$ cat src/rtl/bubble_host_reader.sv
// Bubble memory host-side page reader: sequences the drive controls toward the emulator
// core and packs the four data lines, one nibble per bit slot, into bytes of a page.
`timescale 1ns/1ps
module bubble_host_reader #(
    parameter int unsigned BITDIV = 120,
    parameter int unsigned BSSLEN = 4,
    parameter int unsigned LAT    = 8,
    parameter int unsigned SLOTS  = 128
) (
    input  logic       MCLK,
    input  logic       RESET,
    input  logic       START,
    input  logic       BOOT,
    input  logic       ABORT,
    output logic       nBSS,
    output logic       nBSEN,
    output logic       nREPEN,
    output logic       nBOOTEN,
    output logic       nSWAPEN,
    input  logic       DOUT0,
    input  logic       DOUT1,
    input  logic       DOUT2,
    input  logic       DOUT3,
    output logic [7:0] BYTE,
    output logic [6:0] BYTEADDR,
    output logic       nBYTEWR,
    output logic       BUSY,
    output logic       DONE
);

    localparam int unsigned CntW  = (BITDIV > 1) ? $clog2(BITDIV) : 1;
    localparam int unsigned SlotW = $clog2(BSSLEN + LAT + SLOTS + 1);

    localparam logic [CntW-1:0]  CntLast  = CntW'(BITDIV - 1);
    localparam logic [CntW-1:0]  CntMid   = CntW'(BITDIV / 2);
    localparam logic [SlotW-1:0] StepLast = SlotW'(BSSLEN - 1);
    localparam logic [SlotW-1:0] EnLast   = SlotW'(LAT - 1);
    localparam logic [SlotW-1:0] CapLast  = SlotW'(SLOTS - 1);

    typedef enum logic [2:0] {
        StIdle,
        StStep,
        StEnable,
        StCapture,
        StRelease,
        StFinish
    } state_e;

    state_e           state_q;
    logic [CntW-1:0]  cnt_q;
    logic [SlotW-1:0] slot_q;
    logic [3:0]       dout_q;
    logic [3:0]       lo_q;
    logic [7:0]       byte_q;
    logic [6:0]       addr_q;
    logic             nbss_q;
    logic             nbsen_q;
    logic             nbooten_q;
    logic             nbytewr_q;
    logic             busy_q;
    logic             done_q;

    logic slot_end;
    logic sample_pt;

    assign slot_end  = (cnt_q == CntLast);
    assign sample_pt = (cnt_q == CntMid);

    always_ff @(posedge MCLK or posedge RESET) begin
        if (RESET) begin
            state_q   <= StIdle;
            cnt_q     <= '0;
            slot_q    <= '0;
            dout_q    <= '0;
            lo_q      <= '0;
            byte_q    <= '0;
            addr_q    <= '0;
            nbss_q    <= 1'b1;
            nbsen_q   <= 1'b1;
            nbooten_q <= 1'b1;
            nbytewr_q <= 1'b1;
            busy_q    <= 1'b0;
            done_q    <= 1'b0;
        end else begin
            // Data lines pass through one register; the mid-slot sample sees this skew.
            dout_q    <= {DOUT3, DOUT2, DOUT1, DOUT0};
            nbytewr_q <= 1'b1;
            done_q    <= 1'b0;
            cnt_q     <= slot_end ? '0 : cnt_q + 1'b1;

            if (state_q != StIdle && ABORT) begin
                state_q   <= StIdle;
                cnt_q     <= '0;
                slot_q    <= '0;
                nbss_q    <= 1'b1;
                nbsen_q   <= 1'b1;
                nbooten_q <= 1'b1;
                busy_q    <= 1'b0;
            end else begin
                unique case (state_q)
                    StIdle: begin
                        cnt_q  <= '0;
                        slot_q <= '0;
                        if (START && !ABORT) begin
                            state_q   <= StStep;
                            nbss_q    <= 1'b0;
                            nbooten_q <= ~BOOT;
                            busy_q    <= 1'b1;
                        end
                    end
                    StStep: begin
                        if (slot_end) begin
                            if (slot_q == StepLast) begin
                                state_q <= StEnable;
                                slot_q  <= '0;
                                nbsen_q <= 1'b0;
                            end else begin
                                slot_q <= slot_q + 1'b1;
                            end
                        end
                    end
                    StEnable: begin
                        if (slot_end) begin
                            if (slot_q == EnLast) begin
                                state_q <= StCapture;
                                slot_q  <= '0;
                            end else begin
                                slot_q <= slot_q + 1'b1;
                            end
                        end
                    end
                    StCapture: begin
                        // Even slot holds the low nibble; odd slot completes and strobes the byte.
                        if (sample_pt) begin
                            if (slot_q[0]) begin
                                byte_q    <= {dout_q, lo_q};
                                addr_q    <= 7'(slot_q >> 1);
                                nbytewr_q <= 1'b0;
                            end else begin
                                lo_q <= dout_q;
                            end
                        end
                        if (slot_end) begin
                            if (slot_q == CapLast) begin
                                state_q <= StRelease;
                                slot_q  <= '0;
                                nbsen_q <= 1'b1;
                            end else begin
                                slot_q <= slot_q + 1'b1;
                            end
                        end
                    end
                    StRelease: begin
                        if (slot_end) begin
                            state_q   <= StFinish;
                            nbss_q    <= 1'b1;
                            nbooten_q <= 1'b1;
                            done_q    <= 1'b1;
                        end
                    end
                    StFinish: begin
                        state_q <= StIdle;
                        cnt_q   <= '0;
                        busy_q  <= 1'b0;
                    end
                    default: begin
                        state_q <= StIdle;
                        cnt_q   <= '0;
                        slot_q  <= '0;
                        busy_q  <= 1'b0;
                    end
                endcase
            end
        end
    end

    assign nBSS     = nbss_q;
    assign nBSEN    = nbsen_q;
    assign nBOOTEN  = nbooten_q;
    assign nREPEN   = 1'b1;
    assign nSWAPEN  = 1'b1;
    assign BYTE     = byte_q;
    assign BYTEADDR = addr_q;
    assign nBYTEWR  = nbytewr_q;
    assign BUSY     = busy_q;
    assign DONE     = done_q;

endmodule
$ cat config.mk
export PLATFORM = ihp-sg13g2
export DESIGN_NAME = bubble_host_reader
export DESIGN_NICKNAME = d
export VERILOG_FILES = /design/src/rtl/bubble_host_reader.sv
export SDC_FILE = /design/constraint.sdc
export NUM_CORES = 1
export LEC_CHECK = 0
export BUFFER_PORTS_ARGS = -buffer_cell sg13g2_buf_2
export CORE_ASPECT_RATIO = 0.7
export CORE_UTILIZATION = 50
export DETAILED_ROUTE_END_ITERATION = 8
export PLACE_DENSITY_LB_ADDON = 0.25
export SYNTH_ARGS = -nofsm -noshare
export SYNTH_HDL_FRONTEND = slang
export SYNTH_SLANG_ARGS = --single-unit
$ cat constraint.sdc
create_clock -name MCLK -period 3.55 [get_ports MCLK]
set_input_delay 0.1775 -clock MCLK [delete_from_list [all_inputs] [get_ports MCLK]]
set_output_delay 0.1775 -clock MCLK [all_outputs]
set_load 0.05 [all_outputs]
=== Word level (Yosys, flattened, before mapping) ===
Cells that the tools add are included.

* Bits in registers: 47

* Add/subtract/negate cells: 2
* Equality and inequality tests: 20
* Muxes and demuxes: 44
* Bitwise logic cells: 3
* Reductions and logical operators: 16

{| class="wikitable"
|+ Operators by type and width
! cell !! number
|-
| 8-bit two-way mux || 7
|-
| 8-bit case mux with 4 select lines || 1
|-
| 3-bit two-way mux || 9
|-
| 3-bit inequality test (second input constant) || 8
|-
| 7-bit two-way mux || 3
|-
| 1-bit two-way mux || 19
|-
| 3-bit case mux with 5 select lines || 1
|-
| 4-bit AND reduction || 3
|-
| 3-bit nonzero test || 3
|-
| 8-bit by 1-bit adder with 8-bit output (second input constant) || 1
|-
| 8-bit by 2-bit == test with 1-bit output (second input constant) || 1
|-
| 8-bit by 3-bit == test with 1-bit output (second input constant) || 1
|-
| 8-bit by 7-bit == test with 1-bit output (second input constant) || 1
|-
| 1-bit case mux with 2 select lines || 4
|-
| 8-bit AND reduction || 1
|-
| 7-bit by 1-bit adder with 7-bit output (second input constant) || 1
|-
| 7-bit by 6-bit == test with 1-bit output (second input constant) || 1
|-
| 7-bit == test (second input constant) || 1
|-
| 3-bit by 2-bit == test with 1-bit output (second input constant) || 2
|-
| 3-bit == test (second input constant) || 2
|-
| 5-bit AND reduction || 1
|-
| 2-bit by 1-bit inequality test with 1-bit output (second input constant) || 2
|-
| 4-bit OR reduction || 1
|-
| 3-bit by 1-bit == test with 1-bit output (second input constant) || 1
|-
| other kinds (7) || 10
|}

=== Longest topological paths before layout ===
Gate-level depths: netlist (run 1).

* Word-level depth: 5
* Gate-level depth with buffers: 7
* Mapped depth without buffers: 6

=== Worst setup path after synthesis (run 1) ===
OpenSTA, ideal clock, no wires.

* Path type: reg-to-reg
* Start: register cnt_q[2]
* End: register state_q[1]
* Library setup time: 0.123 ns
* Data arrival time: 1.098 ns
* Slack: 2.328 ns
* Stages on the path, launching flop included: 8
* Buffers on the path: 1
* Period minus slack after synthesis: 1.222 ns
* Path through: dfrbpq_1 nand3_1 or4_1 buf_4 o21ai_1 nand4_1 o21ai_1 o21ai_1

* Longest elaborated chain between the ends: 3
* Elaborated cells on any way between the ends: 6
* Classes of those cells: eq/ne: 5; reduce/logical: 1

{| class="wikitable"
|+ Ends and longest elaborated chain
! item !! line !! text
|-
| start, declared || 50 || <nowiki>logic [CntW-1:0] cnt_q;</nowiki>
|-
| start signal, assigned || 89 || <nowiki>cnt_q <= slot_end ? '0 : cnt_q + 1'b1;</nowiki>
|-
| 7-bit == test (*) || 66 || <nowiki>assign slot_end = (cnt_q == CntLast);</nowiki>
|-
| 3-bit inequality test (no line) || - ||
|-
| 8-bit AND reduction (no line) (*) || - ||
|-
| end signal, assigned || 71 || <nowiki>state_q <= StIdle;</nowiki>
|-
| end signal, assigned || 92 || <nowiki>state_q <= StIdle;</nowiki>
|-
| end signal, assigned || 105 || <nowiki>state_q <= StStep;</nowiki>
|-
| end, declared || 49 || <nowiki>state_e state_q;</nowiki>
|}

Every way passes the cells marked *; elsewhere a longest branch is shown, timed or not.
A chain may end at the register's enable or synchronous reset.

=== Worst setup path after layout (run 1) ===
* Start: register cnt_q[2]
* End: register slot_q[3]

* Longest elaborated chain between the ends: 3
* Elaborated cells on any way between the ends: 5
* Classes of those cells: eq/ne: 4; reduce/logical: 1

{| class="wikitable"
|+ Ends and longest elaborated chain
! item !! line !! text
|-
| 7-bit == test (*) || 66 ||
|-
| 3-bit inequality test (no line) || - ||
|-
| 4-bit AND reduction (no line) (*) || - ||
|-
| end signal, assigned || 118 || <nowiki>slot_q <= slot_q + 1'b1;</nowiki>
|-
| end signal, assigned || 128 || <nowiki>slot_q <= slot_q + 1'b1;</nowiki>
|-
| end signal, assigned || 149 || <nowiki>slot_q <= slot_q + 1'b1;</nowiki>
|-
| end, declared || 51 || <nowiki>logic [SlotW-1:0] slot_q;</nowiki>
|}

Marked as above.

==> metrics.md, run 1 <==
| Metric | Value |
|---|---|
| H-tree depth | 3 |
| Most frequent cell after synthesis | dfrbpq_1 |
| Clock Tree Buf Depth | 2 |
| Cell types occupying the most area after synthesis | dfrbpq_1 57%, mux2_1 9.4%, o21ai_1 5.4% |
| Sink Count | between 40 and 50 |
| Fin crit period | about 1.5 ns |
| TNS Setup | 0 ns |
| Syn-to-layout area delta | 8.74% |
| GRT overflow | 0 |
| Vias | 1597 |
| Root buffer cell | buf_4 |
| Fmax | 0.651 GHz |
| Worst IR drop on VDD | ~0.0023 V |
| Critical Path AT | ~1.6 ns |
| Placer Congestion | 0.466 |
| Power per cell area | 265 nW/um2 |
| Footprint of the multi-input gates | roughly 1500 um2 |
| Die Wd | roughly 140 um |
| Post-CTS resize count | 0 |
| FF+latch area | 2300 um2 |
| Setup violations, final | 0 |
| Total of max-cap violations | 0 |
| Post-DP HPWL | between 4000 and 5000 um |
| GRT Overall Usage | ~5.6% |
| Syn avg cell area | 18.9 um2 |
| First-pass detailed-route iteration total | 4 |
| Area of the mapped netlist | 4070 um2 |
| Fin. max-slew vios | 0 |
| Die height | 110 um |
| Port Buffers | 29 |
| Tapcells | 0 |
| Drc violations | 0 |
| Clock transition at the registers of the reported paths | 0.04 ns |
| Starting Density | 52.7% |
| N_diodes | 0 |
| Initial antenna violation count | 0 |
| Outcome | finished, final reports clean |
| Fin nets | 270 |
| # IOs | 32 |
| Worst slew pin tran | between 0.3 and 0.4 ns |
| Skew-Pair Late Insertion Delay | 0.23 ns |
| CTS Buf Count | 9 |
| Final Hold Violating Endpoints | 0 |
| Vias in the first global route | around 1700 |
| Synthesis-stage register bit count | 47 |
| FP Rows | 19 |
| Max-fanout violation count | 0 |
| Most used DFF post-synth | dfrbpq_1 |
| Hold Slack | between 0.03 and 0.04 ns |
| Yosys top cell by area | dfrbpq_1 |
| Share of cells above drive strength 1 | 16.2% |
| CTS tree | built |
| Die area | 15800 um2 |
| Final Skew | roughly 0.012 ns |
| Yosys warns | 1 |
| Tot Pwr | between 1 and 1.5 mW |
| Hold crit path type | in -> reg |
| Register area share after synthesis | 56.6% |
| Final WL | approximately 6000 um |
| Worst slew margin | ~90% |
| DRT iter0 DRCs | 60 |
| Routed len/inst | about 23 um |
| Crit path kind | reg -> reg |
| # Post-CTS Setup Buffers | 0 |
| Syn Inst Count | 215 |
| RSZ-0062 raised after global routing | no |
| Startpoint Class | register |
| Worst setup EP type | register |
| Fin crit share | a little over two fifths |
| Core box area | roughly 7700 um2 |
| Crit Path Max Fanout | 7 |
| Pin count of the biggest net entering global routing | 9 |
| Yosys top cell area share | between 50% and 60% |
| First-pass GRT wire length | between 10000 and 15000 um |
| CTS Hold Buffers Added | 0 |
| Vias per cell | 6.14 |
| Most instantiated cells after synthesis | 47 x dfrbpq_1, 24 x o21ai_1, 21 x mux2_1 |
| Fill cell count | approximately 430 |
| Leakage power | approximately 230 nW |
| CP required | about 3.7 ns |
| Yosys cell types | 32 |
| Routed Antenna Nets | 0 |
cells in the final DEF (no fill, tap or decap), types with 2 or more instances in the layout:
master,synthesis,layout
a21o_1,2,2
a21oi_1,9,9
a22oi_1,6,6
and2_1,7,7
and4_1,2,2
buf_1,2,14
buf_2,0,29
buf_4,3,9
dfrbpq_1,47,47
inv_1,13,14
mux2_1,21,21
nand2_1,17,17
nand2b_1,2,2
nand3_1,4,4
nand4_1,4,4
nor2_1,20,20
nor2b_1,5,5
nor3_1,5,5
nor4_1,3,3
o21ai_1,24,24
tiehi,1,2
xnor2_1,3,3
xor2_1,2,2
kinds of logic after synthesis:
kind of cell / Yosys count / synth area share (%)
DFF: 47 / 56.6
AOI/OAI and AO/OA: 41 / 9.58
and+or+nand+nor: 78 / 17.0
other: 1 / 0.178
muxes: 21 / 9.36
buffers and inverters: 22 / 5.48
xor gates and xnor gates: 5 / 1.78
final cells by class:
class / instances / area share [%]
Clock inverter: 1 / 0.123
Inverter: 13 / 1.60
Multi-Input combinational cell: 145 / 34.7
Sequential cell: 47 / 52.0
Clock buffer: 9 / 2.95
Tie cell: 2 / 0.328
Timing Repair Buffer: 43 / 8.24
per-stage QoR:
step	instance area, um2	utilization [%]	instances	setup slack, ns
after global placement	4290	55.5	250	2.10
after CTS	4430	57.3	260	2.02
after floorplan	4080	-	216	2.33
after detailed placement	4290	55.5	250	2.04
after global routing	4430	57.3	260	1.86
final	4430	57.3	260	2.01
report_power, final:
group	internal (mW)	total (mW)	switching, mW
sequential	0.759	0.779	0.0197
clock	0.0941	0.205	0.110
combinational	0.0633	0.191	0.128
registers in the layout, summed over array words and instances, names as in the netlist:
| signal | count |
|---|---|
| lo_q | 4 |
| slot_q | 8 |
| nBYTEWR | 1 |
| dout_q | 4 |
| BUSY | 1 |
| nBSEN | 1 |
| DONE | 1 |
| BYTE | 8 |
| cnt_q | 7 |
| BYTEADDR | 7 |
| nBSS | 1 |
| state_q | 3 |
| nBOOTEN | 1 |
final timing paths:
| path | startpoint | endpoint | slack, ns | cells after the start |
|---|---|---|---|---|
| min in group asynchronous | RESET | BYTE[5] | 0.28 | 2 |
| hold / removal | DOUT3 | dout_q[3] | 0.04 | 1 |
| setup reg to reg | cnt_q[2] | slot_q[3] | 2.01 | 8 |
| setup / recovery | cnt_q[2] | slot_q[3] | 2.01 | 8 |
| max in group asynchronous | RESET | BYTEADDR[2] | 2.50 | 5 |
| hold reg to reg | nBSS | nBSS | 0.31 | 2 |
routing by layer:
metal   routed length [um]  part of all wire (%)  global-route usage, %
Metal4                  60                  0.99                      0
Metal2                3130                    51                   13.0
Metal5                   0                     0                      0
Metal3                2900                    48                   9.82
critical path: stages (launching register included):
cell      delay [ns]
dfrbpq_1        0.22
nand3_1         0.17
or4_1           0.28
buf_1           0.16
a22oi_1         0.11
nor2_1          0.10
buf_1           0.14
nor4_1          0.15
nand2b_1        0.10
Note: power is estimated with default switching activity, not from simulation.
==> run 2, diff against run 1 <==
- clock period: 3.55 -> 1.3 ns (I/O delays scaled with it)
==> metrics.md, run 2 (synthesis gave the netlist of run 1 again) <==
| Metric | Value |
|---|---|
| GRT Overall Usage | just under 6% |
| First-pass detailed-route iteration total | 4 |
| Core box area | between 7000 and 8000 um2 |
| CTS tree | built |
| Post-DP HPWL | between 4000 and 5000 um |
| Commonest non-fill, non-tap cell in the layout | dfrbpq_1 |
| Starting Density | a little over half |
| Worst slew margin | 90.7% |
| Worst slew pin tran | between 0.2 and 0.25 ns |
| Worst IR drop on VDD | around 0.006 V |
| Share of cells above drive strength 1 | 19.7% |
| H-tree depth | 3 |
| Clock transition at the registers of the reported paths | roughly 0.05 ns |
| Fin crit share | between 90% and 100% |
| Startpoint Class | register |
| Fin. max-slew vios | 0 |
| Fin nets | about 300 |
| Hold crit path type | in -> reg |
| N_diodes | 0 |
| Most frequent cells in the layout | 46 x dfrbpq_1, 35 x buf_2, 30 x buf_1 |
| Max-fanout violation count | 0 |
| Clock Tree Buf Depth | 2 |
| Routed Antenna Nets | 0 |
| Critical Path AT | about 1.3 ns |
| Die height | approximately 110 um |
| CP required | approximately 1.4 ns |
| Final Hold Violating Endpoints | 0 |
| Routed len/inst | approximately 23 um |
| Die Wd | approximately 140 um |
| WL Metal3 | 3190 um |
| Metal4 Wirelength | 58 um |
| Total of max-cap violations | 0 |
| Fin crit period | 1.23 ns |
| Initial antenna violation count | 0 |
| Tot Pwr | about 3.3 mW |
| First-pass GRT wire length | between 10000 and 15000 um |
| # IOs | 32 |
| Outcome | finished, final reports clean |
| Leakage power | roughly 210 nW |
| Skew-Pair Late Insertion Delay | about 0.23 ns |
| FP Rows | 19 |
| Sink Count | 47 |
| GRT overflow | 0 |
| Fmax | approximately 0.81 GHz |
| Placer Congestion | 0.466 |
| Vias | ~1700 |
| DRT iter0 DRCs | approximately 100 |
| Final WL | 6590 um |
| Final Skew | 0.00746 ns |
| CTS Buf Count | 9 |
| Pin count of the biggest net entering global routing | 9 |
| Worst setup EP type | register |
| Drc violations | 0 |
| Crit Path Max Fanout | 3 |
| Vias per cell | about 6.0 |
| Root buffer cell | buf_4 |
| Crit path kind | reg -> reg |
| Metal2 WL | 3350 um |
| Tapcells | 0 |
| Vias in the first global route | between 1500 and 2000 |
| Setup violations, final | 0 |
| Power per cell area | 692 nW/um2 |
| Syn-to-layout area delta | 16.4% |
| Port Buffers | 29 |
| Die area | about 16000 um2 |
| Layout Utilization | about three fifths |
| RSZ-0062 raised after global routing | yes |
==> run 2: cell types whose count changed in the layout (fill, tap and decap cells not counted), moves of 2 or more <==
cell	before	now
nor4_1	3	1
dlygate4sd3_1	0	4
buf_4	9	12
nor4_2	0	2
buf_1	14	30
buf_2	29	35
==> run 2: worst max-delay path, stage by stage (launching register included) <==
cell,delay [ns]
dfrbpq_1,0.18
nor3_1,0.19
nand4_1,0.22
a22oi_1,0.13
nand4_1,0.18
buf_2,0.13
o21ai_1,0.08
==> run 2: path summary, 6_finish.rpt <==
check | start | slack, ns | to | depth (start not counted)
max | slot_q[4] | 0.07 | state_q[0] | 6
min | BOOT | 0.06 | nBOOTEN | 3
max reg2reg | slot_q[4] | 0.07 | state_q[0] | 6
min reg2reg | nBSS | 0.31 | nBSS | 2
max in group asynchronous | RESET | 0.76 | DONE | 4
min in group asynchronous | RESET | 0.17 | cnt_q[6] | 2
==> run 2: layout make-up <==
cell class / instances / area, um2
tie cells: 2 / 14.5
clock buffers: 9 / 131
repair buffers: 72 / 644
fillers: 392 / 2990
flip-flops and latches: 47 / 2300
multi-input cells: 145 / 1570
inverters: 13 / 70.8
clock inverters: 1 / 5.44
==> run 2: stage by stage <==
stage                     setup TNS, ns  hold WS [ns]  area [um2]  instances  worst slack [ns]
final                                 0        0.0561        4740        289            0.0720
after global routing             -0.116        0.0530        4740        289           -0.0475
after CTS                             0        0.0376        4660        285            0.0110
after detailed placement        -0.0173         0.157        4450        270           -0.0162
after global placement                0         0.156        4450        270            0.0156
after floorplan                       0        0.0972        4080        216            0.0784
==> run 2: layer usage <==
metal	up-vias	part of all wire, %	global-route usage [%]
Metal1	924	-	-
Metal2	790	51	13.4
Metal3	16	48	10.6
Metal4	0	0.88	0
Metal5	-	0	0
==> run 2: timing repair <==
action                                 4_1_cts  5_1_grt
pin swaps                                    3        6
setup buffers                                1        4
endpoints found under the hold margin        4        0
resized for setup                            0        9
hold buffers                                 4        0
setup endpoints to repair                    2       26
==> run 2: report_power, final <==
part           switching, mW  internal, mW
registers             0.0404          2.07
clock network          0.301         0.257
logic                  0.388         0.217
==> run 3, diff against run 2 <==
- clock period: 1.3 -> 1.4 ns (I/O delays scaled with it)
==> metrics.md, run 3 (synthesis gave the netlist of run 1 again) <==
| Metric | Value |
|---|---|
| Starting Density | a little over half |
| H-tree depth | 3 |
| CTS Buf Count | 9 |
| Sw frac | roughly 22% |
| Leakage power | roughly 210 nW |
| Fin crit share | a little over nine tenths |
| Vias per cell | around 6.1 |
| Clock transition at the registers of the reported paths | approximately 0.050 ns |
| Fmax | 0.731 GHz |
| Worst IR drop on VDD | 0.00612 V |
| Die height | between 100 and 150 um |
| CP Launch Point | cnt_q[2] |
| Most used cell, CP | o21ai_1 |
| Startpoint Class | register |
| Commonest non-fill, non-tap cell in the layout | dfrbpq_1 |
| CP Capture Point | state_q[1] |
| Crit path largest cell delay | 0.27 ns |
| GRT overflow | 0 |
| Crit path kind | reg -> reg |
| Post-route setup slack | approximately 0.031 ns |
| Tapcells | 0 |
| CP required | around 1.5 ns |
| Die area | 15800 um2 |
| HP Start | ABORT |
| Internal | about 2.4 mW |
| Sink Count | 47 |
| Critical path, cell by cell | nand3_1 -> or4_1 -> buf_1 -> o21ai_1 -> nand4_1 -> buf_2 -> o21ai_1 -> o21ai_1 |
| Fin crit period | 1.37 ns |
| Total of max-cap violations | 0 |
| Final Skew | approximately 0.0082 ns |
| Reg2reg end | state_q[1] |
| Hold crit path type | in -> reg |
| Worst slew margin | between 80% and 90% |
| Placer Congestion | ~0.47 |
| Drc violations | 0 |
| Core box area | around 7700 um2 |
| Outcome | finished, final reports clean |
| Critical Path AT | 1.49 ns |
| Max-fanout violation count | 0 |
| Share of cells above drive strength 1 | around 17% |
| Combinational Power Share | about 18% |
| Clock Tree Buf Depth | 2 |
| Die Wd | roughly 140 um |
| Crit Path Max Fanout | 7 |
| Net Switching | about 0.68 mW |
| DRT iter0 DRCs | approximately 120 |
| Power per cell area | around 650 nW/um2 |
| Syn-to-layout area delta | 14.0% |
| TNS Setup | 0 ns |
| Skew-Pair Late Insertion Delay | 0.23 ns |
| N_diodes | 0 |
| Vias | 1730 |
| Final Hold Violating Endpoints | 0 |
| CTS tree | built |
| Critical path's slowest cell | or4_1 |
| Routed len/inst | about 24 um |
| Tot Pwr | ~3 mW |
| FP Rows | 19 |
| R2R cell count | 8 |
| GRT Overall Usage | under 10% |
| Worst slack, placed | approximately 0.019 ns |
| Pin count of the biggest net entering global routing | 9 |
| Reg2Reg Setup Slack | between 0.03 and 0.04 ns |
| Port Buffers | 29 |
| Vias in the first global route | between 1500 and 2000 |
| # IOs | 32 |
| Most frequent cells in the layout | 47 x dfrbpq_1, 33 x buf_2, 29 x buf_1 |
| Setup violations, final | 0 |
| Post-DP HPWL | between 5000 and 6000 um |
| Clock share of power | between 10% and 20% |
| Worst setup EP type | register |
| Routed Antenna Nets | 0 |
| First-pass detailed-route iteration total | 4 |
| Fin. max-slew vios | 0 |
| Fill cell count | 419 |
| Root buffer cell | buf_4 |
| First-pass GRT wire length | around 11000 um |
| Critical R2R Launch | cnt_q[2] |
| Reg power frac | 65.0% |
| Worst slew pin tran | between 0.2 and 0.3 ns |
| Fin nets | approximately 300 |
| Final WL | 6770 um |
| Initial antenna violation count | 0 |
==> run 3: timing repair <==
action                     4_1_cts  5_1_grt
setup buffers                    0        5
hold buffers                     4        0
setup endpoints to repair        0        8
gates resized for setup          0        1
hold endpoints to repair         4        0
==> run 3: metal layers <==
metal | track usage [%] | up-vias | wire length (um)
Metal1 | - | 910 | -
Metal2 | 14.7 | 788 | 3520
Metal3 | 10.3 | 32 | 3110
Metal4 | 0 | 0 | 144
Metal5 | 0 | - | 0
==> run 3: final cells by class <==
type                       instances  area (um2)  area share, %
multi-input combinational        145        1540           33.2
sequential                        47        2300           49.6
clock buffer                       9         131           2.82
clock inverter                     1        5.44          0.117
timing repair buffer              66         575           12.4
tie                                2        14.5          0.313
inverter                          13        70.8           1.53
==> run 3: power by group through the flow <==
| stage | clock network (mW) | logic [mW] | registers [mW] |
|---|---|---|---|
| final | 0.525 | 0.536 | 1.97 |
| after global routing | 0.585 | 0.600 | 1.97 |
| after CTS | 0.539 | 0.511 | 1.97 |
| after detailed placement | 0 | 0.501 | 1.99 |
| after global placement | 0 | 0.497 | 1.99 |
| after floorplan | 0 | 0.393 | 2.01 |
==> run 3: worst min path at each step <==
| stage | endpoint | slack (ns) | cells after the start |
|---|---|---|---|
| after detailed placement | dout_q[1] | 0.16 | 1 |
| after global routing | nBOOTEN | 0.04 | 2 |
| after CTS | nBOOTEN | 0.03 | 2 |
| after global placement | dout_q[0] | 0.16 | 1 |
| after floorplan | dout_q[0] | 0.10 | 0 |
| final | nBOOTEN | 0.04 | 2 |
==> run 3: stage by stage <==
stage	util (%)	instances	hold slack (ns)	cell area (um2)
global route	60.1	283	0.0356	4640
detailed placement	56.9	264	0.161	4400
finish	60.1	283	0.0393	4640
global placement	56.9	264	0.161	4400
floorplan	-	216	0.102	4080
CTS	59.5	278	0.0269	4600
==> run 3: worst max-delay path, delay by kind of cell, from the launching register on <==
kind,cells,cell delay [ns]
AOI/OAI and AO/OA,3,0.30
DFF,1,0.22
and+or+nand+nor,3,0.51
buffers and inverters,2,0.23
